$ cat src/rtl/stream_mux_arb_if.sv
// Handshake bundle for stream_mux_arb: N producer channels in, one registered stream out.
// The slave modport is the arbiter's view; master is the producers/consumer side.
interface stream_mux_arb_if #(
  parameter int N = 4,
  parameter int W = 8
);
  localparam int SW = (N > 1) ? $clog2(N) : 1;

  logic [N-1:0]   in_valid;
  logic [N*W-1:0] in_data;
  logic [N-1:0]   in_ready;
  logic [N-1:0]   ch_en;
  logic           out_valid;
  logic [W-1:0]   out_data;
  logic [SW-1:0]  out_chan;
  logic           out_ready;

  modport master (
    output in_valid, in_data, ch_en, out_ready,
    input  in_ready, out_valid, out_data, out_chan
  );

  modport slave (
    input  in_valid, in_data, ch_en, out_ready,
    output in_ready, out_valid, out_data, out_chan
  );
endinterface

$ cat src/rtl/stream_mux_arb.sv
// N-to-1 stream arbiter (fixed-priority or round-robin) with a single registered
// output stage that can drain and refill in the same cycle.
module stream_mux_arb #(
  parameter int N    = 4,
  parameter int W    = 8,
  parameter int MODE = 1
) (
  input logic            clk,
  input logic            rst_n,
  stream_mux_arb_if.slave bus
);
  localparam int SW = (N > 1) ? $clog2(N) : 1;

  logic          out_valid_q, out_valid_d;
  logic [W-1:0]  out_data_q,  out_data_d;
  logic [SW-1:0] out_chan_q,  out_chan_d;
  logic [SW-1:0] ptr_q,       ptr_d;

  logic [N-1:0]  req;
  logic [N-1:0]  gnt_oh;
  logic [SW-1:0] gnt_idx;
  logic [W-1:0]  gnt_data;
  logic          found;
  logic          load;
  logic          xfer;

  always_comb begin
    // NOTE: every variable gets a default before any branch so no latch is inferred.
    req      = bus.in_valid & bus.ch_en;
    load     = ~out_valid_q | bus.out_ready;
    found    = 1'b0;
    gnt_idx  = '0;
    gnt_data = '0;
    gnt_oh   = '0;

    if (MODE == 0) begin
      for (int i = 0; i < N; i++) begin
        if (!found && req[i]) begin
          found     = 1'b1;
          gnt_idx   = SW'(i);
          gnt_data  = bus.in_data[i*W +: W];
          gnt_oh[i] = 1'b1;
        end
      end
    end else begin
      // Round-robin as two passes: channels above the pointer first, then wrap to 0..ptr.
      for (int i = 0; i < N; i++) begin
        if (!found && req[i] && (i > int'(ptr_q))) begin
          found     = 1'b1;
          gnt_idx   = SW'(i);
          gnt_data  = bus.in_data[i*W +: W];
          gnt_oh[i] = 1'b1;
        end
      end
      for (int i = 0; i < N; i++) begin
        if (!found && req[i] && (i <= int'(ptr_q))) begin
          found     = 1'b1;
          gnt_idx   = SW'(i);
          gnt_data  = bus.in_data[i*W +: W];
          gnt_oh[i] = 1'b1;
        end
      end
    end

    xfer        = load & found;
    out_valid_d = load ? found : out_valid_q;
    out_data_d  = xfer ? gnt_data : out_data_q;
    out_chan_d  = xfer ? gnt_idx : out_chan_q;
    ptr_d       = ((MODE != 0) && xfer) ? gnt_idx : ptr_q;
  end

  always_ff @(posedge clk or negedge rst_n) begin
    // NOTE: sequential state uses non-blocking assignments so all flops update together.
    if (!rst_n) begin
      out_valid_q <= 1'b0;
      out_data_q  <= '0;
      out_chan_q  <= '0;
      ptr_q       <= SW'(N - 1);
    end else begin
      out_valid_q <= out_valid_d;
      out_data_q  <= out_data_d;
      out_chan_q  <= out_chan_d;
      ptr_q       <= ptr_d;
    end
  end

  assign bus.in_ready  = load ? gnt_oh : '0;
  assign bus.out_valid = out_valid_q;
  assign bus.out_data  = out_data_q;
  assign bus.out_chan  = out_chan_q;
endmodule

$ cat src/flat_wrapper.sv
// flat-port wrapper written by rule: the top's interface ports become plain ports
module stream_mux_arb_flat 
#(
  parameter int N    = 4,
  parameter int W    = 8,
  parameter int MODE = 1
)
  (clk, rst_n, bus_in_valid, bus_in_data, bus_ch_en, bus_out_ready, bus_in_ready, bus_out_valid, bus_out_data, bus_out_chan);
  stream_mux_arb_if #(.N(N), .W(W)) bus_i ();
  input logic clk;
  input logic rst_n;
  input wire logic [$bits(bus_i.in_valid)-1:0] bus_in_valid;
  input wire logic [$bits(bus_i.in_data)-1:0] bus_in_data;
  input wire logic [$bits(bus_i.ch_en)-1:0] bus_ch_en;
  input wire logic [$bits(bus_i.out_ready)-1:0] bus_out_ready;
  output wire logic [$bits(bus_i.in_ready)-1:0] bus_in_ready;
  output wire logic [$bits(bus_i.out_valid)-1:0] bus_out_valid;
  output wire logic [$bits(bus_i.out_data)-1:0] bus_out_data;
  output wire logic [$bits(bus_i.out_chan)-1:0] bus_out_chan;
  assign bus_i.in_valid = bus_in_valid;
  assign bus_i.in_data = bus_in_data;
  assign bus_i.ch_en = bus_ch_en;
  assign bus_i.out_ready = bus_out_ready;
  assign bus_in_ready = bus_i.in_ready;
  assign bus_out_valid = bus_i.out_valid;
  assign bus_out_data = bus_i.out_data;
  assign bus_out_chan = bus_i.out_chan;
  stream_mux_arb #(.N(N), .W(W), .MODE(MODE)) u_core (.clk(clk), .rst_n(rst_n), .bus(bus_i));
endmodule
$ cat config.mk
export PLATFORM = ihp-sg13g2
export DESIGN_NAME = stream_mux_arb_flat
export DESIGN_NICKNAME = d
export VERILOG_FILES = /design/src/rtl/stream_mux_arb_if.sv /design/src/rtl/stream_mux_arb.sv /design/src/flat_wrapper.sv
export SDC_FILE = /design/constraint.sdc
export NUM_CORES = 1
export LEC_CHECK = 0
export BUFFER_PORTS_ARGS = -buffer_cell sg13g2_buf_4
export CAP_MARGIN = 40
export CORE_AREA = 18 18 81 84
export CTS_CLUSTER_DIAMETER = 30
export DETAILED_ROUTE_END_ITERATION = 10
export DIE_AREA = 0 0 99 102
export GPL_ROUTABILITY_DRIVEN = 1
export GPL_TIMING_DRIVEN = 0
export HOLD_SLACK_MARGIN = 0.15
export PLACE_DENSITY_LB_ADDON = 0.25
export SYNTH_ARGS = -nofsm -noshare
export SYNTH_HDL_FRONTEND = slang
export SYNTH_SLANG_ARGS = --single-unit
$ cat constraint.sdc
create_clock -name clk -period 1.29 [get_ports clk]
set_input_delay 0.129 -clock clk [delete_from_list [all_inputs] [get_ports clk]]
set_output_delay 0.129 -clock clk [all_outputs]
set_load 0.02 [all_outputs]
# [Word level (Yosys, flattened, before mapping)]
# Cells that the tools add are included.
[word_totals] ff_bits=13 input_bits=43 output_inout_bits=15
[classes] order_cmp=6 muxes=28 bitwise=4 n_reduce_logical=18
[op_table] cell="two-way mux 8 bit" count=7
[op_table] cell="two-way mux 1 bit" count=14
[op_table] cell="logical AND 1 bit" count=12
[op_table] cell="two-way mux 2 bit" count=6
[op_table] cell="zero test 1 bit" count=6
[op_table] cell="AND 4 bit" count=1
[op_table] cell="greater-than comparator 2 bit, first input constant" count=2
[op_table] cell="<= comparator 2 bit, first input constant" count=2
[op_table] cell="two-way mux 4 bit" count=1
[op_table] cell="greater-than comparator 1 x 2 -> 1 bit, first input constant" count=1
[op_table] cell="<= comparator 1 x 2 -> 1 bit, first input constant" count=1
[op_table] cell="AND 1 bit" count=1
[op_table] cell="inverter 1 bit" count=1
[op_table] cell="bitwise OR 1 bit" count=1

# [Longest topological paths before layout]
# Gate-level depths: netlist of the first run.
[depth] ltp_word=27 ltp_mapped=6 mapped_depth_nobuf=5

# [Worst setup path after synthesis of the first run]
# No wires, ideal clock.
[synth_timing] path_type="register to register" startpoint="register u_core.ptr_q[0]" endpoint="register u_core.out_data_q[0], in the netlist u_core.bus.out_data[0]" arrival_time_ns=0.827 required_ns=1.160 slack_ns=0.333 path_stages_with_launch=7 n_path_buf=1 synth_period_minus_slack_ns=0.957 path_cell_list="dfrbpq_1 > nand3_1 > nor2_1 > a21o_1 > buf_1 > a21oi_1 > a22oi_1"
[synth_via] elab_chain_cells=27 word_cells_on_any_way=39 classes_between="6 x order compare; 14 x mux; 1 x bitwise; 18 x reduce/logical"
[synth_lines] element="start: declaration" line_no="stream_mux_arb.sv:17" source="logic [SW-1:0] ptr_q, ptr_d;"
[synth_lines] element="start signal: assignment" line_no="stream_mux_arb.sv:78" source="ptr_q <= SW'(N - 1);"
[synth_lines] element="start signal: assignment" line_no="stream_mux_arb.sv:83" source="ptr_q <= ptr_d;"
[synth_lines] element="greater-than comparator 1 x 2 -> 1 bit" line_no="stream_mux_arb.sv:48" source="if (!found && req[i] && (i > int'(ptr_q))) begin"
[synth_lines] element="logical AND 1 bit" line_no="stream_mux_arb.sv:48"
[synth_lines] element="two-way mux 1 bit" line_no="stream_mux_arb.sv:48"
[synth_lines] element="zero test 1 bit" line_no="stream_mux_arb.sv:48"
[synth_lines] element="logical AND 1 bit (2 in a row)" line_no="stream_mux_arb.sv:48"
[synth_lines] element="two-way mux 1 bit" line_no="stream_mux_arb.sv:48"
[synth_lines] element="zero test 1 bit" line_no="stream_mux_arb.sv:48"
[synth_lines] element="logical AND 1 bit (2 in a row)" line_no="stream_mux_arb.sv:48"
[synth_lines] element="[... 7 more ...]"
[synth_lines] element="two-way mux 1 bit" line_no="stream_mux_arb.sv:56" source="if (!found && req[i] && (i <= int'(ptr_q))) begin"
[synth_lines] element="zero test 1 bit" line_no="stream_mux_arb.sv:56"
[synth_lines] element="logical AND 1 bit (2 in a row)" line_no="stream_mux_arb.sv:56"
[synth_lines] element="two-way mux 1 bit" line_no="stream_mux_arb.sv:56"
[synth_lines] element="zero test 1 bit" line_no="stream_mux_arb.sv:56"
[synth_lines] element="logical AND 1 bit (2 in a row)" line_no="stream_mux_arb.sv:56"
[synth_lines] element="two-way mux 1 bit" line_no="stream_mux_arb.sv:56"
[synth_lines] element="AND 1 bit" line_no="stream_mux_arb.sv:65" source="xfer = load & found;"
[synth_lines] element="end signal: assignment" line_no="stream_mux_arb.sv:81" source="out_data_q <= out_data_d;"
[synth_lines] element="end: declaration" line_no="stream_mux_arb.sv:15" source="logic [W-1:0] out_data_q, out_data_d;"
# Parallel ways exist; a longest one is shown, timed or not.
# A chain may end at the register's enable or synchronous reset.

# [Final worst setup path of the first run]
[layout_timing] startpoint="register u_core.ptr_q[1]" endpoint="output bus_in_ready[0]"
[layout_via] elab_chain_cells=15 word_cells_on_any_way=17 classes_between="3 x order compare; 5 x mux; 9 x reduce/logical"
[layout_lines] element="greater-than comparator 1 x 2 -> 1 bit" line_no="stream_mux_arb.sv:48"
[layout_lines] element="logical AND 1 bit" line_no="stream_mux_arb.sv:48"
[layout_lines] element="two-way mux 1 bit" line_no="stream_mux_arb.sv:48"
[layout_lines] element="zero test 1 bit" line_no="stream_mux_arb.sv:48"
[layout_lines] element="logical AND 1 bit (2 in a row)" line_no="stream_mux_arb.sv:48"
[layout_lines] element="two-way mux 1 bit" line_no="stream_mux_arb.sv:48"
[layout_lines] element="zero test 1 bit" line_no="stream_mux_arb.sv:48"
[layout_lines] element="logical AND 1 bit (2 in a row)" line_no="stream_mux_arb.sv:48"
[layout_lines] element="two-way mux 1 bit *" line_no="stream_mux_arb.sv:48"
[layout_lines] element="zero test 1 bit *" line_no="stream_mux_arb.sv:56"
[layout_lines] element="logical AND 1 bit *" line_no="stream_mux_arb.sv:56"
[layout_lines] element="two-way mux 1 bit *" line_no="stream_mux_arb.sv:56"
[layout_lines] element="two-way mux 4 bit *" line_no="stream_mux_arb.sv:87" source="assign bus.in_ready = load ? gnt_oh : '0;"
[layout_lines] element="end: declaration" line_no="flat_wrapper.sv:16" source="output wire logic [$bits(bus_i.in_ready)-1:0] bus_in_ready;"
# Mark *: on every way between the ends. The rest lies on a longest branch, timed or not.

==> metrics, run 1 <==
status=complete, no violations; top cells by count, synth=a21oi_1, dfrbpq_1, a22oi_1, inv_1, nor2_1; critical path type=register to output port; first-pass detailed-route iteration total=4; port buffer count=57; fin crit share=~94%; Synth Cell Area=0.00153 sq mm; wl on Metal2=2.69 mm; largest cells by area after synthesis=dfrbpq_1, a21oi_1, a22oi_1; Sum Neg Setup Slack=0 ns; count leader, synth=a21oi_1; routed length per instance=26.9 microns; sequential-to-total area share from yosys stat=41.6%; Die Height=102 microns; Mapped Cells=between 100 and 150; WL final=4.90 mm; H-tree depth=1; Core Area=roughly 0.004 sq mm; vias in the first global route=between 1000 and 1500; worst-skew pair later-pin latency=0.18 ns; Via density=5.82; area of the multi-input gates=806 sq um; # IOs=58; fill count=between 200 and 250; Worst Tran Pin Value=0.334 ns; gpl congestion=slightly above 0.5; setup violators final=0; worst hold endpoint=u_core.bus.out_data[0]$_DFFE_PN0P_; top_reg_cell synth=dfrbpq_1; first-pass GRT wire length=7.70 mm; Tot GR Track Use=6.96%; area delta synth->final=68.0%; Final ANT Viol Nets=0; CTS clk-pin slew, worst paths=roughly 0.09 ns; area leader, netlist=dfrbpq_1; grt ovf=0; CTS tree=built; Die Wd=about 99 microns; FF-to-FF path depth=6; crit-path max FO=8; layout cell share with drive strength beyond 1=37.9%; clock tree sinks=13; YS warnings=1; n_taps=0; largest net degree at the start of global routing=9; Overall Power=0.00129 W; final hold violation count=0; number of diodes=0; Period minus WS final=~1.2 ns; worst hold margin=0.150 ns; hpwl dp=4.04 mm; vias=1059; clock tree buffer depth=2; FF-to-FF Start=u_core.ptr_q[0]$_DFFE_PN1P_; Root Driver=buf_2; static leakage=110 nW; worst vdd ir=0.0159 V; initial core utilization=38.2%; Cell Count, Final, Fillers Out=between 150 and 200; Hold Path Class=input port to register; # Max-Cap Violations=0; pins over their fanout limit=0; Reg2Reg Capture Point=u_core.bus.out_data[6]$_DFFE_PN0P_; routed length on Metal3=2.13 mm; Syn Nets=roughly 150; R2R setup slack=0.15 ns; die area=0.0101 sq mm; placed cells=approximately 170; power per cell area=501 mW/mm^2; max-slew violation count=0; CTS Buf Count=3; Post-route DRC=0; top cell type's share of synthesized area=41.6%; HP Start=bus_in_data[8]; crit end category=output port; Setup Skew=about 0.0076 ns; hold path depth=3; Fmax=827 MHz; mean post-synth cell area=approximately 14 sq um; worst endpoint required time=1.16 ns; Slew headroom=86.7%; final core occ=approximately 64%; # rows=17; initial antenna violation count=0; CP startpoint kind=register; synthesized flop and latch total=13; Initial DRC Count=95; Metal4 WL=around 80 microns; FF+latch area=about 640 sq um; nets=226; CP arrival=about 1.1 ns; Netlist cell types=21
[per-stage QoR]
step / cell area, sq um / setup slack, ns
after floorplan: 1530 / 0.333
after detailed placement: 2410 / -0.00956
final: 2570 / 0.0812
after global placement: 2360 / 0.0606
after CTS: 2540 / 0.000759
after global routing: 2570 / -0.000755
[sequential cells by signal, summed over array words and instances (netlist names)]
register,cells
u_core.bus.out_chan,2
u_core.bus.out_data,8
u_core.bus.out_valid,1
u_core.ptr_q,2
[cell families (layout without fill, tap and decap cells)]
kind of cell	after synthesis	in the layout	share of synthesized area, %
buf+inv	16	90	6.28
compound gates	39	39	28.3
flops	13	13	41.6
simple gates	40	40	23.8
[placed cells by master, fill, tap and decap left out]
cell,n
nor2b_2,1
a21oi_2,1
buf_4,57
a221oi_1,8
inv_1,12
nor2b_1,2
buf_2,3
and2_1,1
dlygate4sd3_1,5
or2_1,2
buf_8,2
and4_1,1
or3_1,1
nor2_2,1
a22oi_1,11
buf_1,11
nand3_1,4
nand2_1,2
nand2_2,1
nor3_1,10
dfrbpq_2,1
a21o_1,3
nor3_2,2
nand2b_1,2
dfrbpq_1,12
o21ai_1,1
a21oi_1,15
nor2_1,10
[what timing repair did]
action                                  CTS  global route
endpoints found under the setup margin    2             3
endpoints found under the hold margin     5             0
pin swaps                                 1             1
gates resized for setup                   4             5
cloned                                    0             0
hold buffers                              5             0
setup buffers                             0             1
[final cells by class]
type                    count  share of cell area, %
clock inverters             1                  0.212
inverters                  11                   2.33
plain buffers               5                   1.41
clock buffers               3                   1.06
flip-flops and latches     13                   24.8
multi-input cells          79                   31.3
repair buffers             70                   38.9
[worst max path at each step]
stage | from | to | slack [ns]
after floorplan | u_core.ptr_q[0]$_DFFE_PN1P_ | u_core.bus.out_data[0]$_DFFE_PN0P_ | 0.33
after global placement | bus_ch_en[1] | bus_in_ready[2] | 0.06
after detailed placement | bus_ch_en[1] | bus_in_ready[2] | -0.01
after CTS | u_core.ptr_q[1]$_DFFE_PN1P_ | bus_in_ready[0] | 0.0008
after global routing | u_core.ptr_q[0]$_DFFE_PN1P_ | bus_in_ready[2] | -0.0008
final | u_core.ptr_q[1]$_DFFE_PN1P_ | bus_in_ready[0] | 0.08
[critical path, stage by stage (launching register included)]
cell and delay, ns:
dfrbpq_2 0.24, inv_1 0.08, nor2_2 0.08, nor3_2 0.17
buf_8 0.13, nor2b_1 0.10, buf_4 0.12
[report_power, final]
part | switching [W] | internal [W]
sequential | 0.0000389 | 0.000652
clock | 0.0000892 | 0.0000494
combinational | 0.000218 | 0.000240
[per-layer routing]
layer,vias to the layer above,global-route usage (%),part of all wire (%)
Metal1,555,-,-
Metal2,489,18.1,55
Metal3,15,10.3,43
Metal4,0,0.235,1.6
Metal5,-,0,0
(Power assumes the default switching activity.)
==> inputs of run 2 (changes only) <==
--- a/config.mk
+++ b/config.mk
@@ -8,6 +8,7 @@
 export BUFFER_PORTS_ARGS = -buffer_cell sg13g2_buf_4
 export CAP_MARGIN = 40
 export CORE_AREA = 18 18 81 84
+export CTS_BUF_LIST = sg13g2_buf_8
 export CTS_CLUSTER_DIAMETER = 30
 export DETAILED_ROUTE_END_ITERATION = 10
 export DIE_AREA = 0 0 99 102
==> constraint.sdc (replaced) <==
create_clock -name clk -period 1.3 [get_ports clk]
set_input_delay 0.13 -clock clk [delete_from_list [all_inputs] [get_ports clk]]
set_output_delay 0.13 -clock clk [all_outputs]
set_load 0.02 [all_outputs]
==> run 2 against run 1 <==
  * Sequential power hardly changed
  * Final cell count fell by 2.7%
  * Register-to-register slack worse by 0.04 ns
  * Worst setup slack worse by 0.0044 ns
  * Critical path depth unchanged
  * Hold slack better by 0.051 ns
  * Sequential share of layout area increased by 0.57 points
  * Die area did not move
  * Count of clock-buffer cells in the layout unchanged
  * First-iteration DRC count decreased by 31%
==> metrics, run 2 (synthesis results as in run 1) <==
status=complete, no violations (unchanged); CP peak stage delay=0.23 ns (was 0.24 ns); Root Driver=buf_8 (was buf_2); layout cell share with drive strength beyond 1=37.3% (was 37.9%); clock tree buffer depth=2 (unchanged); Final ANT Viol Nets=0 (unchanged); Setup Skew=0.00155 ns (was 0.00759 ns); final hold violation count=0 (unchanged); DP Area=0.00241 sq mm (unchanged); grt ovf=0 (unchanged); CP arrival=1.09 ns (was 1.08 ns); Post-route DRC=0 (unchanged); setup violators final=0 (unchanged); area of the multi-input gates=798 sq um (was 806 sq um); Slew headroom=87.1% (was 86.7%); CP Launch Point=u_core.ptr_q[1]$_DFFE_PN1P_ (unchanged); wl on Metal2=2.64 mm (was 2.69 mm); FF-to-FF Start=u_core.ptr_q[0]$_DFFE_PN1P_ (unchanged); worst endpoint required time=1.17 ns (was 1.16 ns); Final Instance Area=0.00251 sq mm (was 0.00257 sq mm); Metal4 WL=80 microns (unchanged); critical path type=register to output port (unchanged); worst-skew pair later-pin latency=0.13 ns (was 0.18 ns); n_taps=0 (unchanged); CP startpoint kind=register (unchanged); Die Height=102 microns (unchanged); die area=0.0101 sq mm (unchanged); max reg flops=8 (unchanged); gpl congestion=0.512 (unchanged); CTS Hold Bufs=0 (was 5); clock tree sinks=13 (unchanged); Critical Path, Cell by Cell=inv_1, nor2_1, nor3_2, buf_4, nor2b_1, buf_4 (was inv_1, nor2_2, nor3_2, buf_8, nor2b_1, buf_4); R2R setup slack=0.11 ns (was 0.15 ns); pins over their fanout limit=0 (unchanged); vias=1050 (was 1059); max-slew violation count=0 (unchanged); Hold Path Class=input port to register (unchanged); CP most frequent cell=buf_4; WL final=4.85 mm (was 4.90 mm); unrepaired setup endpoints after global routing=false; Critical Path Sink=bus_in_ready[0] (unchanged); first-pass detailed-route iteration total=4 (unchanged); H-tree depth=1 (unchanged); crit end category=output port (unchanged); Overall Power=0.00140 W (was 0.00129 W); Reg2Reg Capture Point=u_core.bus.out_data[6]$_DFFE_PN0P_ (unchanged); FF+latch area=637 sq um (was 639 sq um); worst vdd ir=0.0163 V (was 0.0159 V); routed length on Metal3=2.13 mm (about the same); initial antenna violation count=0 (unchanged); most frequent cells in the layout=buf_4, a21oi_1, dfrbpq_1 (was buf_4, a21oi_1, inv_1, dfrbpq_1); # rows=17 (unchanged); CTS tree=built (unchanged); CTS Buf Count=3 (unchanged); # IOs=58 (unchanged); CTS clk-pin slew, worst paths=0.03 ns (was 0.09 ns); power per cell area=559 mW/mm^2 (was 501 mW/mm^2); Core Area=0.00401 sq mm (unchanged); Critical-path top delay cell=dfrbpq_1 (was dfrbpq_2); routed length per instance=27.4 microns (was 26.9 microns); static leakage=113 nW (was 110 nW); Worst Tran Pin Value=0.325 ns (was 0.334 ns); Initial DRC Count=66 (was 95); # Max-Cap Violations=0 (unchanged); vias in the first global route=1094 (was 1117); fill count=226 (was 222); most common cell after layout, fill and taps aside=buf_4 (unchanged); hpwl dp=4.04 mm (unchanged); initial core utilization=38.2% (unchanged); first-pass GRT wire length=7.51 mm (was 7.70 mm); Fmax=818 MHz; FF-to-FF path depth=6 (unchanged); largest net degree at the start of global routing=9 (unchanged); crit-path max FO=8 (unchanged); number of diodes=0 (unchanged); Period minus WS final=about 1.2 ns; Die Wd=99 microns (unchanged); port buffer count=57 (unchanged); Tot GR Track Use=6.82% (was 6.96%); nets=221 (was 226); Via density=5.93 (was 5.82); fin crit share=94.1%; area delta synth->final=63.7% (was 68.0%)
run 2: how the worst min path moves through the flow:
stage	start	to	slack [ns]	cells past startpoint
floorplan	rst_n	u_core.bus.out_chan[0]$_DFFE_PN0P_	0.23	0
global placement	u_core.bus.out_data[5]$_DFFE_PN0P_	u_core.bus.out_data[5]$_DFFE_PN0P_	0.29	2
detailed placement	u_core.bus.out_data[5]$_DFFE_PN0P_	u_core.bus.out_data[5]$_DFFE_PN0P_	0.29	2
CTS	bus_in_data[9]	u_core.bus.out_data[1]$_DFFE_PN0P_	0.20	3
global route	bus_in_data[10]	u_core.bus.out_data[2]$_DFFE_PN0P_	0.21	3
finish	bus_in_data[9]	u_core.bus.out_data[1]$_DFFE_PN0P_	0.20	3
run 2: metrics by stage:
| stage | util [%] | hold WS, ns | TNS (ns) | worst slack [ns] | cells |
|---|---|---|---|---|---|
| CTS | 62.0 | 0.198 | 0 | 0.0142 | 176 |
| floorplan | - | 0.227 | 0 | 0.343 | 108 |
| global route | 62.5 | 0.207 | 0 | 0.00889 | 177 |
| detailed placement | 60.1 | 0.291 | -0.00156 | -0.00156 | 172 |
| global placement | 58.8 | 0.287 | 0 | 0.0686 | 165 |
| finish | 62.5 | 0.201 | 0 | 0.0768 | 177 |
run 2: critical path: cells and delay by family, from the launching register on:
family                 cells  cell delay (ns)
buffers and inverters      3             0.36
DFF                        1             0.23
and+or+nand+nor            3             0.37
run 2: metal layers:
metal | share of wire [%] | up-vias | global-route usage (%)
Metal1 | - | 548 | -
Metal2 | 55 | 477 | 18.1
Metal3 | 44 | 25 | 10.0
Metal4 | 1.6 | 0 | 0
Metal5 | 0 | - | 0
run 2: final cells by class:
| cell class | instances | area share, % |
|---|---|---|
| multi-input cells | 79 | 31.8 |
| clock buffers | 3 | 2.82 |
| clock inverters | 1 | 0.217 |
| repair buffers | 65 | 35.9 |
| inverters | 11 | 2.39 |
| flip-flops and latches | 13 | 25.4 |
| plain buffers | 5 | 1.45 |
run 2: what timing repair did:
| item | CTS | global route |
|---|---|---|
| gates cloned | 0 | 0 |
| setup buffers | 0 | 1 |
| pin swaps | 0 | 1 |
| setup endpoints to repair | 1 | 2 |
| resized for setup | 1 | 3 |
run 2: power breakdown:
group	total [W]	internal [W]	switching [W]
clock	0.000275	0.000173	0.000102
sequential	0.000690	0.000652	0.0000379
combinational	0.000436	0.000224	0.000212
total	0.00140	0.00105	0.000352
